<file path="src/rtl/key_event_pkg.sv">
// Shared types and default timing constants for the key event controller.
package key_event_pkg;

    typedef enum logic [1:0] {
        ST_IDLE      = 2'd0,
        ST_PRESS_CHK = 2'd1,
        ST_HELD      = 2'd2,
        ST_REL_CHK   = 2'd3
    } key_st_e;

    localparam int DEF_TICK_CYCLES  = 500_000;
    localparam int DEF_LONG_TICKS   = 100;
    localparam int DEF_REPEAT_TICKS = 20;

    // Counter width able to hold 0..max_val (never narrower than one bit).
    function automatic int cnt_width(input int max_val);
        return (max_val < 2) ? 1 : $clog2(max_val + 1);
    endfunction

endpackage

</file>
<file path="src/rtl/key_event_ch.sv">
// One debounced key channel: 4-state FSM stepped by the shared tick, hold/repeat counters, registered pulses.
// Auto-repeat after long press is built only when KEY_EVENT_REPEAT_EN is defined.
module key_event_ch
    import key_event_pkg::*;
#(
    parameter int LONG_TICKS   = DEF_LONG_TICKS,
    parameter int REPEAT_TICKS = DEF_REPEAT_TICKS
) (
    input  logic clk,
    input  logic rst,
    input  logic tick,
    input  logic key_low,
    output logic key_state,
    output logic key_press,
    output logic key_release,
    output logic key_long
);

    localparam int HW = cnt_width(LONG_TICKS);
    localparam logic [HW-1:0] HOLD_MAX  = HW'(LONG_TICKS);
    localparam logic [HW-1:0] HOLD_LAST = HW'(LONG_TICKS - 1);

    key_st_e       state, state_nxt;
    logic [HW-1:0] hold, hold_nxt;
    logic          press_nxt, rel_nxt, long_nxt;

`ifdef KEY_EVENT_REPEAT_EN
    localparam int RW = cnt_width(REPEAT_TICKS);
    localparam logic [RW-1:0] REP_LAST = RW'(REPEAT_TICKS - 1);
    logic [RW-1:0] rep, rep_nxt;
`endif

    always_comb begin
        state_nxt = state;
        hold_nxt  = hold;
        press_nxt = 1'b0;
        rel_nxt   = 1'b0;
        long_nxt  = 1'b0;
`ifdef KEY_EVENT_REPEAT_EN
        rep_nxt   = rep;
`endif
        if (tick) begin
            case (state)
                ST_IDLE: begin
                    if (key_low) state_nxt = ST_PRESS_CHK;
                end
                ST_PRESS_CHK: begin
                    if (key_low) begin
                        state_nxt = ST_HELD;
                        hold_nxt  = '0;
                        press_nxt = 1'b1;
`ifdef KEY_EVENT_REPEAT_EN
                        rep_nxt   = '0;
`endif
                    end else begin
                        state_nxt = ST_IDLE;
                    end
                end
                ST_HELD: begin
                    if (!key_low) begin
                        state_nxt = ST_REL_CHK;
                    end else if (hold != HOLD_MAX) begin
                        hold_nxt = hold + HW'(1);
                        long_nxt = (hold == HOLD_LAST);
                    end else begin
`ifdef KEY_EVENT_REPEAT_EN
                        // Saturated hold: repeat presses every REPEAT_TICKS ticks.
                        if (rep == REP_LAST) begin
                            rep_nxt   = '0;
                            press_nxt = 1'b1;
                        end else begin
                            rep_nxt = rep + RW'(1);
                        end
`endif
                    end
                end
                ST_REL_CHK: begin
                    if (!key_low) begin
                        state_nxt = ST_IDLE;
                        rel_nxt   = 1'b1;
                    end else begin
                        state_nxt = ST_HELD;
                    end
                end
                default: state_nxt = ST_IDLE;
            endcase
        end
    end

    always_ff @(posedge clk or posedge rst) begin
        if (rst) begin
            state       <= ST_IDLE;
            hold        <= '0;
            key_press   <= 1'b0;
            key_release <= 1'b0;
            key_long    <= 1'b0;
        end else begin
            state       <= state_nxt;
            hold        <= hold_nxt;
            key_press   <= press_nxt;
            key_release <= rel_nxt;
            key_long    <= long_nxt;
        end
    end

`ifdef KEY_EVENT_REPEAT_EN
    always_ff @(posedge clk or posedge rst) begin
        if (rst) rep <= '0;
        else     rep <= rep_nxt;
    end
`endif

    assign key_state = (state == ST_HELD) || (state == ST_REL_CHK);

    param_ok: assert property (@(posedge clk) disable iff (rst)
        (LONG_TICKS >= 2) && (REPEAT_TICKS >= 1));

endmodule

</file>
<file path="src/rtl/key_event_ctrl.sv">
// Multi-key debouncer: 2-flop input sync, shared sample tick, per-key event channels, toggling active-low LEDs.
// Optional auto-repeat of key_press after long press via KEY_EVENT_REPEAT_EN.
module key_event_ctrl
    import key_event_pkg::*;
#(
    parameter int NUM_KEYS     = 4,
    parameter int TICK_CYCLES  = DEF_TICK_CYCLES,
    parameter int LONG_TICKS   = DEF_LONG_TICKS,
    parameter int REPEAT_TICKS = DEF_REPEAT_TICKS
) (
    input  logic                clk,
    input  logic                rst,
    input  logic [NUM_KEYS-1:0] key_in,
    output logic [NUM_KEYS-1:0] key_state,
    output logic [NUM_KEYS-1:0] key_press,
    output logic [NUM_KEYS-1:0] key_release,
    output logic [NUM_KEYS-1:0] key_long,
    output logic [NUM_KEYS-1:0] led
);

    localparam int TW = cnt_width(TICK_CYCLES - 1);
    localparam logic [TW-1:0] TICK_LAST = TW'(TICK_CYCLES - 1);

    logic [NUM_KEYS-1:0] sync_q1, sync_q2;
    logic [TW-1:0]       tick_cnt;
    logic                tick;

    // Idle-high reset value keeps a released key from looking pressed.
    always_ff @(posedge clk or posedge rst) begin
        if (rst) begin
            sync_q1 <= '1;
            sync_q2 <= '1;
        end else begin
            sync_q1 <= key_in;
            sync_q2 <= sync_q1;
        end
    end

    assign tick = (tick_cnt == TICK_LAST);

    always_ff @(posedge clk or posedge rst) begin
        if (rst)       tick_cnt <= '0;
        else if (tick) tick_cnt <= '0;
        else           tick_cnt <= tick_cnt + TW'(1);
    end

    for (genvar i = 0; i < NUM_KEYS; i++) begin : g_ch
        key_event_ch #(
            .LONG_TICKS   (LONG_TICKS),
            .REPEAT_TICKS (REPEAT_TICKS)
        ) u_ch (
            .clk         (clk),
            .rst         (rst),
            .tick        (tick),
            .key_low     (~sync_q2[i]),
            .key_state   (key_state[i]),
            .key_press   (key_press[i]),
            .key_release (key_release[i]),
            .key_long    (key_long[i])
        );
    end

    always_ff @(posedge clk or posedge rst) begin
        if (rst) led <= '1;
        else     led <= led ^ key_press;
    end

endmodule
</file>
<file path="config.mk">
export PLATFORM = asap7
export DESIGN_NAME = key_event_ctrl
export DESIGN_NICKNAME = d
export VERILOG_FILES = /design/src/rtl/key_event_pkg.sv /design/src/rtl/key_event_ch.sv /design/src/rtl/key_event_ctrl.sv
export SDC_FILE = /design/constraint.sdc
export NUM_CORES = 1
export LEC_CHECK = 0
export BUFFER_PORTS_ARGS = -buffer_cell BUFx4_ASAP7_75t_R
export CAP_MARGIN = 10
export CORE_MARGIN = 1.2
export CORE_UTILIZATION = 42
export CORNER = WC
export DETAILED_ROUTE_END_ITERATION = 12
export PLACE_DENSITY = 0.65
export REMOVE_ABC_BUFFERS = 1
export SYNTH_ARGS = -nofsm -noshare
export SYNTH_HDL_FRONTEND = slang
export SYNTH_HIERARCHICAL = 1
export SYNTH_MINIMUM_KEEP_SIZE = 0
export SYNTH_SLANG_ARGS = --single-unit
export TNS_END_PERCENT = 10
</file>
<file path="constraint.sdc">
# times in ps, capacitances in fF
create_clock -name clk -period 890 [get_ports clk]
set_input_delay 44.5 -clock clk [delete_from_list [all_inputs] [get_ports clk]]
set_output_delay 44.5 -clock clk [all_outputs]
set_load 2 [all_outputs]
</file>
==> impl_metrics.yaml, run 1 <==
place:
  hpwlAfterDp_um: 703.5
  place_congestion: 0.5153
  place_ws_ps: 215.0
  io_buffer_count: 25
sta:
  finalHoldViolCount: 0
  drv_slew: 0
  layout_setup_ws_ps: 207.1
  relSlewSlack: 0.2352
  setup_viol: 0
  fin_crit_sh: 0.7673
  tns_ps: 0
  fin_skew_ps: 7.355
  fmax_mhz: 1464
  tightestPinTransition_ps: 244.7
  rsz0062_at_grt: "no"
  min_period_ps: 682.9
synthesis:
  syn_area_um2: 62.36
  ys_seq_area_frac: 0.4802
  yosysWarnings: 36
  yosysTopAreaCell: "DFFASRHQNx1"
  ys_ff_latch: 79
  postSynthAreaPerCell_um2: 0.1488
  netlist-cell-type-count: 34
  netlist.area_leader.share: 0.4802
  synthTopCellsByArea: "DFFASRHQNx1 48%, INVx1 5.5%, AO21x1 3.9%, XNOR2x2 3.6%, AND3x1 3.4%"
  synth_cells: 419
setup_path:
  arrival_ps: 745
  worstSetupPathType: "register to register"
  crit_path_end: "g_ch[2].u_ch/hold[5]"
  cp.required_ps: 953
  startpoint_type: "register"
  critPathMaxFanout: 21
  path_cells: "OR5x1, OR4x2, INVx1, AND4x2, AND4x1, OA22x2"
  cp_num_buf_inv: 1
  crit_path_end_kind: "register"
  rrSetupSlack_ps: 207
  r2r.worst_path.cells: 6
  r2r-start: "tick_cnt[0]"
  setup.worst_path.start: "tick_cnt[0]"
  slowest_delay_ps: 120
  worst_path_max_delay_cell: "DFFASRHQNx1"
  crit_family: "simple AND/OR/NAND/NOR gates"
  r2r-end: "g_ch[2].u_ch/hold[5]"
  cp.depth: 6
clocking:
  h-tree-depth: 3
  cts_root_buf: "BUFx4"
  clock_latency_ps: 93
  clk_pin_slew_ps: 38
  cts.sinks: 79
  numCtsBuffers: 9
  tritoncts: "built"
  clk_path_buf_depth: 2
global_routing:
  grt_max_degree: 32
  grt.overflow.total: 0
  grt_pass1_vias: 3628
  grt_pass1_wl_mm: 1.658
  grt_usage: 0.05881
route:
  routedWlPerCell_um: 1.603
  drtIter0Drc: 94
  vias: 4026
  viasPerCell: 6.633
  routed_wl_um: 973
  drc: 0
  antenna_left: 0
  firstDrtPassIters: 3
floorplanning:
  io_pins: 26
  fp.dieH_um: 14.58
  die_x_um: 14.58
  initial_utilization: 0.4340
  die-area_um2: 212.7
  core_um2: 143.7
  num_rows: 44
power_and_ir_drop:
  leakagePower_nw: 751.5
  power_density_mw_per_mm2: 1513
  peakVddDrop_mv: 0.5169
outcome:
  status: "completed"
hold_path:
  hold_path.class: "input pin to async pin"
cells_and_area:
  ff_latch_area_um2: 29.95
  fillCellCount: 745
  drive_above_1_share: 0.2582
  mostFrequentLayoutCells: "79 x DFFASRHQNx1, 79 x TIEHIx1, 78 x INVx1, 34 x BUFx4, 28 x AO21x1"
  fin_nets: 521
  final_core_util: 0.4898
  multi_input_comb_area_um2: 25.73
  num_antenna_cells: 0
  synthToLayoutAreaGrowth_pct: 12.86
flow_run:
  drv_cap: 0
## where the power goes
group,leakage [nW],switching (mW),internal [mW]
clock network,29.1,0.0274,0.0255
registers,151,0.000392,0.0476
logic,571,0.00384,0.00108
## worst min path at each step
stage | depth (start not counted) | from | endpoint
6_report | 2 | rst | g_ch[1].u_ch/state[0]
5_1_grt | 2 | rst | g_ch[3].u_ch/hold[1]
3_3_place_gp | 1 | key_in[2] | sync_q1[2]
3_5_place_dp | 1 | key_in[0] | sync_q1[0]
2_1_floorplan | 0 | key_in[0] | sync_q1[0]
4_1_cts | 2 | rst | g_ch[3].u_ch/hold[1]
## per-layer routing
layer	up-vias	GRT usage	wire [µm]
M6	0	0	0
M1	1535	-	-
M7	-	0	0
M3	168	0.1138	490
M5	0	0.02060	25
M4	28	0.01546	55
M2	2295	0.1385	402
## stage by stage
stage	power, mW	area [µm²]	hold slack, ps	cells
floorplan	0.05347	62.88	25.64	470
global placement	0.05453	68.09	63.12	584
detailed placement	0.05457	68.09	63.11	584
CTS	0.1076	70.38	1.932	607
global route	0.1105	70.38	0.3529	607
finish	0.1065	70.38	2.864	607
## timing repair
item,CTS,global route
endpoints found under the hold margin,4,0
hold buffers,8,0
setup buffers,0,0
gates resized for setup,0,0
endpoints found under the setup margin,0,0
## kinds of logic (layout without fill, tap and decap cells)
family / count (synthesis) / count (layout) / share of synthesized area
AO/OA/AOI/OAI: 86 / 86 / 0.1679
XOR/XNOR: 18 / 18 / 0.04653
buffers and inverters: 106 / 132 / 0.1036
flip-flops: 79 / 79 / 0.4802
other: 5 / 79 / 0.003507
AND/OR/NAND/NOR: 125 / 125 / 0.1983
## cells in the mapped netlist
cell type     n
INVx3         4
OR4x2         8
AND3x2        3
NOR3x1        5
OR2x2         3
INVx1        79
NAND2x1      13
OR5x1         9
AND2x2        7
OA211x2      10
TIEHIx1       5
AOI211x1      4
AO21x2        4
NOR2x1        4
OR4x1         4
AO21x1       28
OAI21x1       6
OA21x2        6
OR2x4         2
BUFx4f        4
AOI21x1       8
OR3x1        19
AND4x1       20
XNOR2x2      14
AO211x2       8
AND3x1       24
DFFASRHQNx1  79
XOR2x2        3
AND4x2        4
OA22x2        8
AO32x1        4
BUFx6f       10
BUFx3         9
XNOR2x1       1
## registers in the layout, summed over array words and instances, names as in the netlist
register,cells
g_ch.u_ch/hold,28
g_ch.u_ch/key_long,4
g_ch.u_ch/key_press,4
g_ch.u_ch/key_release,4
g_ch.u_ch/state,8
led,4
sync_q1,4
sync_q2,4
tick_cnt,19
## worst register-to-register path, delay by kind of cell (launching register included)
kind | cells | stage delay, ps
buffers and inverters | 1 | 117
AOI/OAI and AO/OA | 1 | 34
and+or+nand+nor | 4 | 383
DFF | 1 | 120
## layout make-up
cell class	instances	area share
Multi-Input combinational cell	229	0.3657
Tap cell	88	0.03646
Tie cell	79	0.04910
Clock inverter	2	0.002279
Inverter	83	0.05345
Clock buffer	13	0.02196
Sequential cell	79	0.4255
Timing Repair Buffer	34	0.04558
Power figures use the tool's default switching activity.
==> inputs of run 2 (changes only) <==
--- a/config.mk
+++ b/config.mk
@@ -5,13 +5,14 @@
 export SDC_FILE = /design/constraint.sdc
 export NUM_CORES = 1
 export LEC_CHECK = 0
+export ABC_AREA = 1
 export BUFFER_PORTS_ARGS = -buffer_cell BUFx4_ASAP7_75t_R
 export CAP_MARGIN = 10
 export CORE_MARGIN = 1.2
 export CORE_UTILIZATION = 42
 export CORNER = WC
 export DETAILED_ROUTE_END_ITERATION = 12
-export PLACE_DENSITY = 0.65
+export PLACE_DENSITY = 0.64
 export REMOVE_ABC_BUFFERS = 1
 export SYNTH_ARGS = -nofsm -noshare
 export SYNTH_HDL_FRONTEND = slang
==> constraint.sdc (replaced) <==
# times in ps, capacitances in fF
create_clock -name clk -period 680 [get_ports clk]
set_input_delay 34 -clock clk [delete_from_list [all_inputs] [get_ports clk]]
set_output_delay 34 -clock clk [all_outputs]
set_load 2 [all_outputs]
==> run 2 against run 1 <==
  * Sequential cell count unchanged
  * Global-route usage rose by 0.26 points
  * Routed wire length is 9.9% higher
  * Synthesized cell count grew 20%
  * Hold slack gained 15 ps
  * Sequential share of layout area shrank 5.7 points
  * Final cell count up 19%
  * Non-clock buffer count up 5
  * Largest cell class is now multi-input combinational cells
==> impl_metrics.yaml, run 2 <==
power_and_ir_drop:
  p_total_uw: 142.5
  power_density_mw_per_mm2: 1754
  peakVddDrop_mv: 0.9160
  leakagePower_nw: 911.6
cells_and_area:
  multi_input_comb_area_um2: 34.92
  mostFrequentLayoutCells: "80 x NAND2x1, 79 x DFFASRHQNx1, 79 x TIEHIx1, 72 x INVx1, 58 x NOR2x1"
  ff_latch_area_um2: 29.95
  regMostFlops: "g_ch.u_ch/hold"
  drive_above_1_share: 0.2187
  stdcell_area_um2: 81.21
  num_antenna_cells: 0
  fin_nets: 632
  final_common_cell: "NAND2x1"
  largest_reg_flops: 28
  fillCellCount: 854
  top_regs: "g_ch.u_ch/hold (28), tick_cnt (19), g_ch.u_ch/state (8)"
  synthToLayoutAreaGrowth_pct: 16.65
setup_path:
  slowest_delay_ps: 114
  r2r-end: "g_ch[2].u_ch/hold[3]"
  worst_path_max_delay_cell: "DFFASRHQNx1"
  r2r.worst_path.cells: 13
  worstSetupPathType: "register to register"
  crit_path_end_kind: "register"
  crit_path_end: "g_ch[2].u_ch/hold[3]"
  cp.required_ps: 743
  r2r-start: "tick_cnt[8]"
  critPathMaxFanout: 12
  startpoint_type: "register"
  arrival_ps: 691
  path_cells: "INVx1, NAND2x1, NOR3x1, NAND3x1, INVx1, INVx1, NOR2x2, INVx2, NOR2x2, INVx2, NAND2x2, NAND2x1, NAND2x1"
  rrSetupSlack_ps: 52
  setup.worst_path.start: "tick_cnt[8]"
sta:
  rsz0062_at_grt: "no"
  fmax_mhz: 1591
  tns_ps: 0
  worst_hold_slack_ps: 18.04
  fin_skew_ps: 6.569
  relSlewSlack: 0.4801
  tightestPinTransition_ps: 166.4
  drv_slew: 0
  layout_setup_ws_ps: 51.53
  finalHoldViolCount: 0
  min_period_ps: 628.5
  fin_crit_sh: 0.9242
  setup_viol: 0
route:
  routedWlPerCell_um: 1.474
  wl_m2_um: 458
  vias: 4312
  dr_wl_m4_um: 57
  wl_m3_um: 525
  firstDrtPassIters: 4
  routed_wl_mm: 1.069
  drtIter0Drc: 87
  antenna_left: 0
  viasPerCell: 5.948
  drc: 0
floorplanning:
  initial_utilization: 0.4287
  die_x_um: 15.27
  core_um2: 162.4
  io_pins: 26
  fp.dieH_um: 15.27
  num_rows: 47
  die-area_um2: 233.3
flow_run:
  drv_cap: 0
synthesis:
  yosys-top-cells-count: "80 x NAND2x1, 79 x DFFASRHQNx1, 73 x INVx1, 58 x NOR2x1, 33 x AOI21x1"
  synthMostInstantiatedCell: "NAND2x1"
  synth_cells: 502
  postSynthAreaPerCell_um2: 0.1387
  yosysWarnings: 36
  synthTopCellsByArea: "DFFASRHQNx1 43%, NAND2x1 10%, NOR2x1 7.3%, NAND3x1 6.0%, AOI21x1 5.5%"
  ys_ff_latch: 79
  netlist.area_leader.share: 0.4302
  ys_seq_area_frac: 0.4302
  syn_area_um2: 69.62
  netlist-cell-type-count: 27
  yosysTopAreaCell: "DFFASRHQNx1"
  synthArstFlopShare: 1.000
  ys.flop_type: "DFFASRHQNx1"
clocking:
  ctsHoldBuffers: 13
  cts_resized: 0
  cts_setup_buffers: 0
  clk_path_buf_depth: 2
  cts.sinks: 79
  cts_root_buf: "BUFx4"
  clk_pin_slew_ps: 36
  clock_latency_ps: 94
  numCtsBuffers: 9
  tritoncts: "built"
  h-tree-depth: 3
global_routing:
  grt_usage: 0.06145
  grt.overflow.total: 0
  grt_pass1_vias: 4103
  grt_max_degree: 21
  grt_pass1_wl_mm: 1.870
outcome:
  status: "completed"
place:
  place_congestion: 0.5518
  place_ws_ps: 52.13
  place_area_um2: 78.24
  hpwlAfterDp_um: 812
  io_buffer_count: 25
hold_path:
  hold_path.class: "input pin to async pin"
-- run 2: cell count changes after synthesis, moves of 16 or more --
cell | before | now
AND4x1 | 20 | 4
AOI21x1 | 8 | 33
NAND2x1 | 13 | 80
NAND3x1 | 0 | 26
NOR2x1 | 4 | 58
OAI21x1 | 6 | 23
OR3x1 | 19 | 1
-- run 2: layout make-up --
type,count,share of cell area
Tie cell,79,0.04255
Tap cell,94,0.03375
Multi-Input combinational cell,325,0.4300
Timing Repair Buffer,39,0.04399
Clock inverter,3,0.005925
Sequential cell,79,0.3688
Inverter,93,0.05601
Clock buffer,13,0.01903
-- run 2: where the power goes --
group	leakage, nW	switching (mW)	internal, mW	total (mW)
Sequential	151	0.000495	0.0622	0.0629
Clock	31.0	0.0374	0.0342	0.0717
Combinational	730	0.00559	0.00160	0.00792
Total	912	0.0435	0.0980	0.142
-- run 2: worst min-delay path by stage --
| stage | from | to | slack (ps) | cells past startpoint |
|---|---|---|---|---|
| 3_3_place_gp | key_in[1] | sync_q1[1] | 53 | 1 |
| 6_report | rst | tick_cnt[2] | 18 | 3 |
| 3_5_place_dp | key_in[1] | sync_q1[1] | 53 | 1 |
| 5_1_grt | rst | tick_cnt[0] | 15 | 3 |
| 4_1_cts | rst | tick_cnt[1] | 16 | 3 |
| 2_1_floorplan | key_in[0] | sync_q1[0] | 15 | 0 |
-- run 2: kinds of logic (layout without fill, tap and decap cells) --
family                    count (synthesis)  count (layout)  synth area share
AOI/OAI and AO/OA                        77              77            0.1219
xor gates and xnor gates                 14              14           0.03267
buffers and inverters                    93             148           0.06513
DFF                                      79              79            0.4302
other                                     5              79          0.003141
and+or+nand+nor                         234             234            0.3470
-- run 2: critical path: cells and delay by family, from the launching register on --
kind	cells	cell delay (ps)
and+or+nand+nor	8	243
buffers and inverters	5	237
DFF	1	114
-- run 2: metrics by stage --
step                cells  utilization
floorplan             576            -
global placement      696       0.4817
detailed placement    696       0.4817
CTS                   725       0.5000
global route          725       0.5000
finish                725       0.5000
-- run 2: metal layers --
metal	vias to the layer above	share of wire	GRT usage
M1	1708	-	-
M3	143	0.49	0.1211
M6	0	0	0
M5	0	0.025	0.02231
M4	24	0.053	0.01472
M7	-	0	0
M2	2437	0.43	0.1425
==> inputs of run 3 (changes only) <==
--- a/config.mk
+++ b/config.mk
@@ -12,7 +12,7 @@
 export CORE_UTILIZATION = 42
 export CORNER = WC
 export DETAILED_ROUTE_END_ITERATION = 12
-export PLACE_DENSITY = 0.64
+export PLACE_DENSITY = 0.57
 export REMOVE_ABC_BUFFERS = 1
 export SYNTH_ARGS = -nofsm -noshare
 export SYNTH_HDL_FRONTEND = slang
==> run 3 against run 2 <==
  * Sequential share of layout area decreased by 0.14 points
  * Clock skew decreased by 0.62 ps
  * Largest power group unchanged
  * Routed wire length increased by 4.4%
  * Total power decreased by 2.6%
  * Critical path type unchanged
  * Largest cell class unchanged
  * Critical endpoint is now g_ch[1].u_ch/hold[3]
==> impl_metrics.yaml, run 3 (synthesis results as in run 2) <==
floorplanning:
  die-area_um2: 233.3
  die_x_um: 15.27
  core_um2: 162.4
  fp.dieH_um: 15.27
  num_rows: 47
  io_pins: 26
  initial_utilization: 0.4287
hold_path:
  hold_path.class: "input pin to async pin"
global_routing:
  grt_pass1_vias: 4198
  grt_pass1_wl_mm: 1.931
  grt_usage: 0.06373
  grt.overflow.total: 0
  grt_max_degree: 20
power_and_ir_drop:
  leakagePower_nw: 923.6
  peakVddDrop_mv: 0.8309
  power_density_mw_per_mm2: 1701
  p_total_uw: 138.7
route:
  drtIter0Drc: 63
  viasPerCell: 5.881
  drc: 0
  vias: 4317
  firstDrtPassIters: 3
  routedWlPerCell_um: 1.520
  antenna_left: 0
  routed_wl_mm: 1.116
cells_and_area:
  multi_input_comb_area_um2: 34.92
  synthToLayoutAreaGrowth_pct: 17.09
  ff_latch_area_um2: 29.95
  stdcell_area_um2: 81.52
  final_common_cell: "NAND2x1"
  fin_nets: 641
  fillCellCount: 877
  regMostFlops: "g_ch.u_ch/hold"
  largest_reg_flops: 28
  drive_above_1_share: 0.2297
  num_antenna_cells: 0
  top_regs: "g_ch.u_ch/hold (28), tick_cnt (19), g_ch.u_ch/state (8)"
  mostFrequentLayoutCells: "80 x NAND2x1, 79 x DFFASRHQNx1, 79 x TIEHIx1, 72 x INVx1, 58 x NOR2x1"
setup_path:
  critPathMaxFanout: 11
  r2r.worst_path.cells: 13
  rrSetupSlack_ps: 63
  r2r-start: "tick_cnt[8]"
  cp.required_ps: 743
  worst_path_max_delay_cell: "DFFASRHQNx1"
  startpoint_type: "register"
  arrival_ps: 679
  path_cells: "INVx1, NAND2x1, NOR3x1, NAND3x1, INVx1, INVx1, NOR2x2, INVx2, NOR2x2, INVx2, NAND2x2, NAND2x1, NAND2x1"
  crit_family: "simple AND/OR/NAND/NOR gates"
  cp_num_buf_inv: 5
  slowest_delay_ps: 115
  crit_path_end_kind: "register"
  worstSetupPathType: "register to register"
  r2r-end: "g_ch[1].u_ch/hold[3]"
sta:
  fin_skew_ps: 5.953
  relSlewSlack: 0.4465
  finalHoldViolCount: 0
  fin_crit_sh: 0.9067
  setup_viol: 0
  fmax_mhz: 1622
  rsz0062_at_grt: "no"
  tns_ps: 0
  drv_slew: 0
  tightestPinTransition_ps: 177.1
  min_period_ps: 616.6
clocking:
  cts_resized: 0
  tritoncts: "built"
  h-tree-depth: 3
  numCtsBuffers: 9
  clk_path_buf_depth: 2
  clk_pin_slew_ps: 36
  cts_setup_buffers: 0
  ctsHoldBuffers: 13
  cts.sinks: 79
  cts_root_buf: "BUFx4"
  clock_latency_ps: 93
flow_run:
  drv_cap: 0
place:
  hpwlAfterDp_um: 854.2
  io_buffer_count: 25
  place_area_um2: 78.89
  place_congestion: 0.5508
outcome:
  status: "completed"
## run 3: where the power goes
group / internal [mW] / leakage, nW / switching [mW] / total [mW]
clock: 0.0317 / 27.7 / 0.0361 / 0.0678
combinational: 0.00160 / 745 / 0.00568 / 0.00802
sequential: 0.0623 / 151 / 0.000467 / 0.0629
## run 3: layout make-up
cell class                 instances  area share
multi-input combinational        325      0.4284
sequential                        79      0.3674
inverter                          93     0.05580
timing repair buffer              48     0.05187
tie                               79     0.04239
tap                               94     0.03363
clock buffer                      14     0.01860
clock inverter                     2    0.001967
## run 3: through the flow
stage	instances	utilization	setup WS (ps)	hold WS [ps]
after floorplan	576	-	121.2	15.14
after global placement	705	0.4858	76.12	52.50
after detailed placement	705	0.4858	62.06	52.60
after CTS	734	0.5019	57.39	21.78
after global routing	734	0.5019	27.27	20.06
final	734	0.5019	63.41	21.51
## run 3: routing by layer
layer | part of all wire | wire [µm] | up-vias | track usage
M6 | 0 | 0 | 0 | 0
M2 | 0.45 | 499 | 2464 | 0.1495
M3 | 0.50 | 553 | 100 | 0.1274
M7 | 0 | 0 | - | 0
M5 | 0.019 | 21 | 0 | 0.01963
M4 | 0.038 | 42 | 27 | 0.01437
M1 | - | - | 1726 | -
## run 3: worst max path at each step
stage                start                    to  slack (ps)  cells past startpoint
6_report       tick_cnt[8]  g_ch[1].u_ch/hold[3]          63                     13
5_1_grt        tick_cnt[8]  g_ch[2].u_ch/hold[4]          27                     13
4_1_cts        tick_cnt[8]  g_ch[1].u_ch/hold[3]          57                     13
3_5_place_dp   tick_cnt[8]  g_ch[1].u_ch/hold[3]          62                     13
3_3_place_gp   tick_cnt[8]  g_ch[2].u_ch/hold[4]          76                     13
2_1_floorplan  tick_cnt[0]  g_ch[0].u_ch/hold[0]         121                     12
## run 3: worst reg2reg max path, delay by kind of cell (launching register included)
| family | cells | stage delay (ps) |
|---|---|---|
| AND/OR/NAND/NOR | 8 | 241 |
| buffers and inverters | 5 | 232 |
| flip-flops | 1 | 115 |
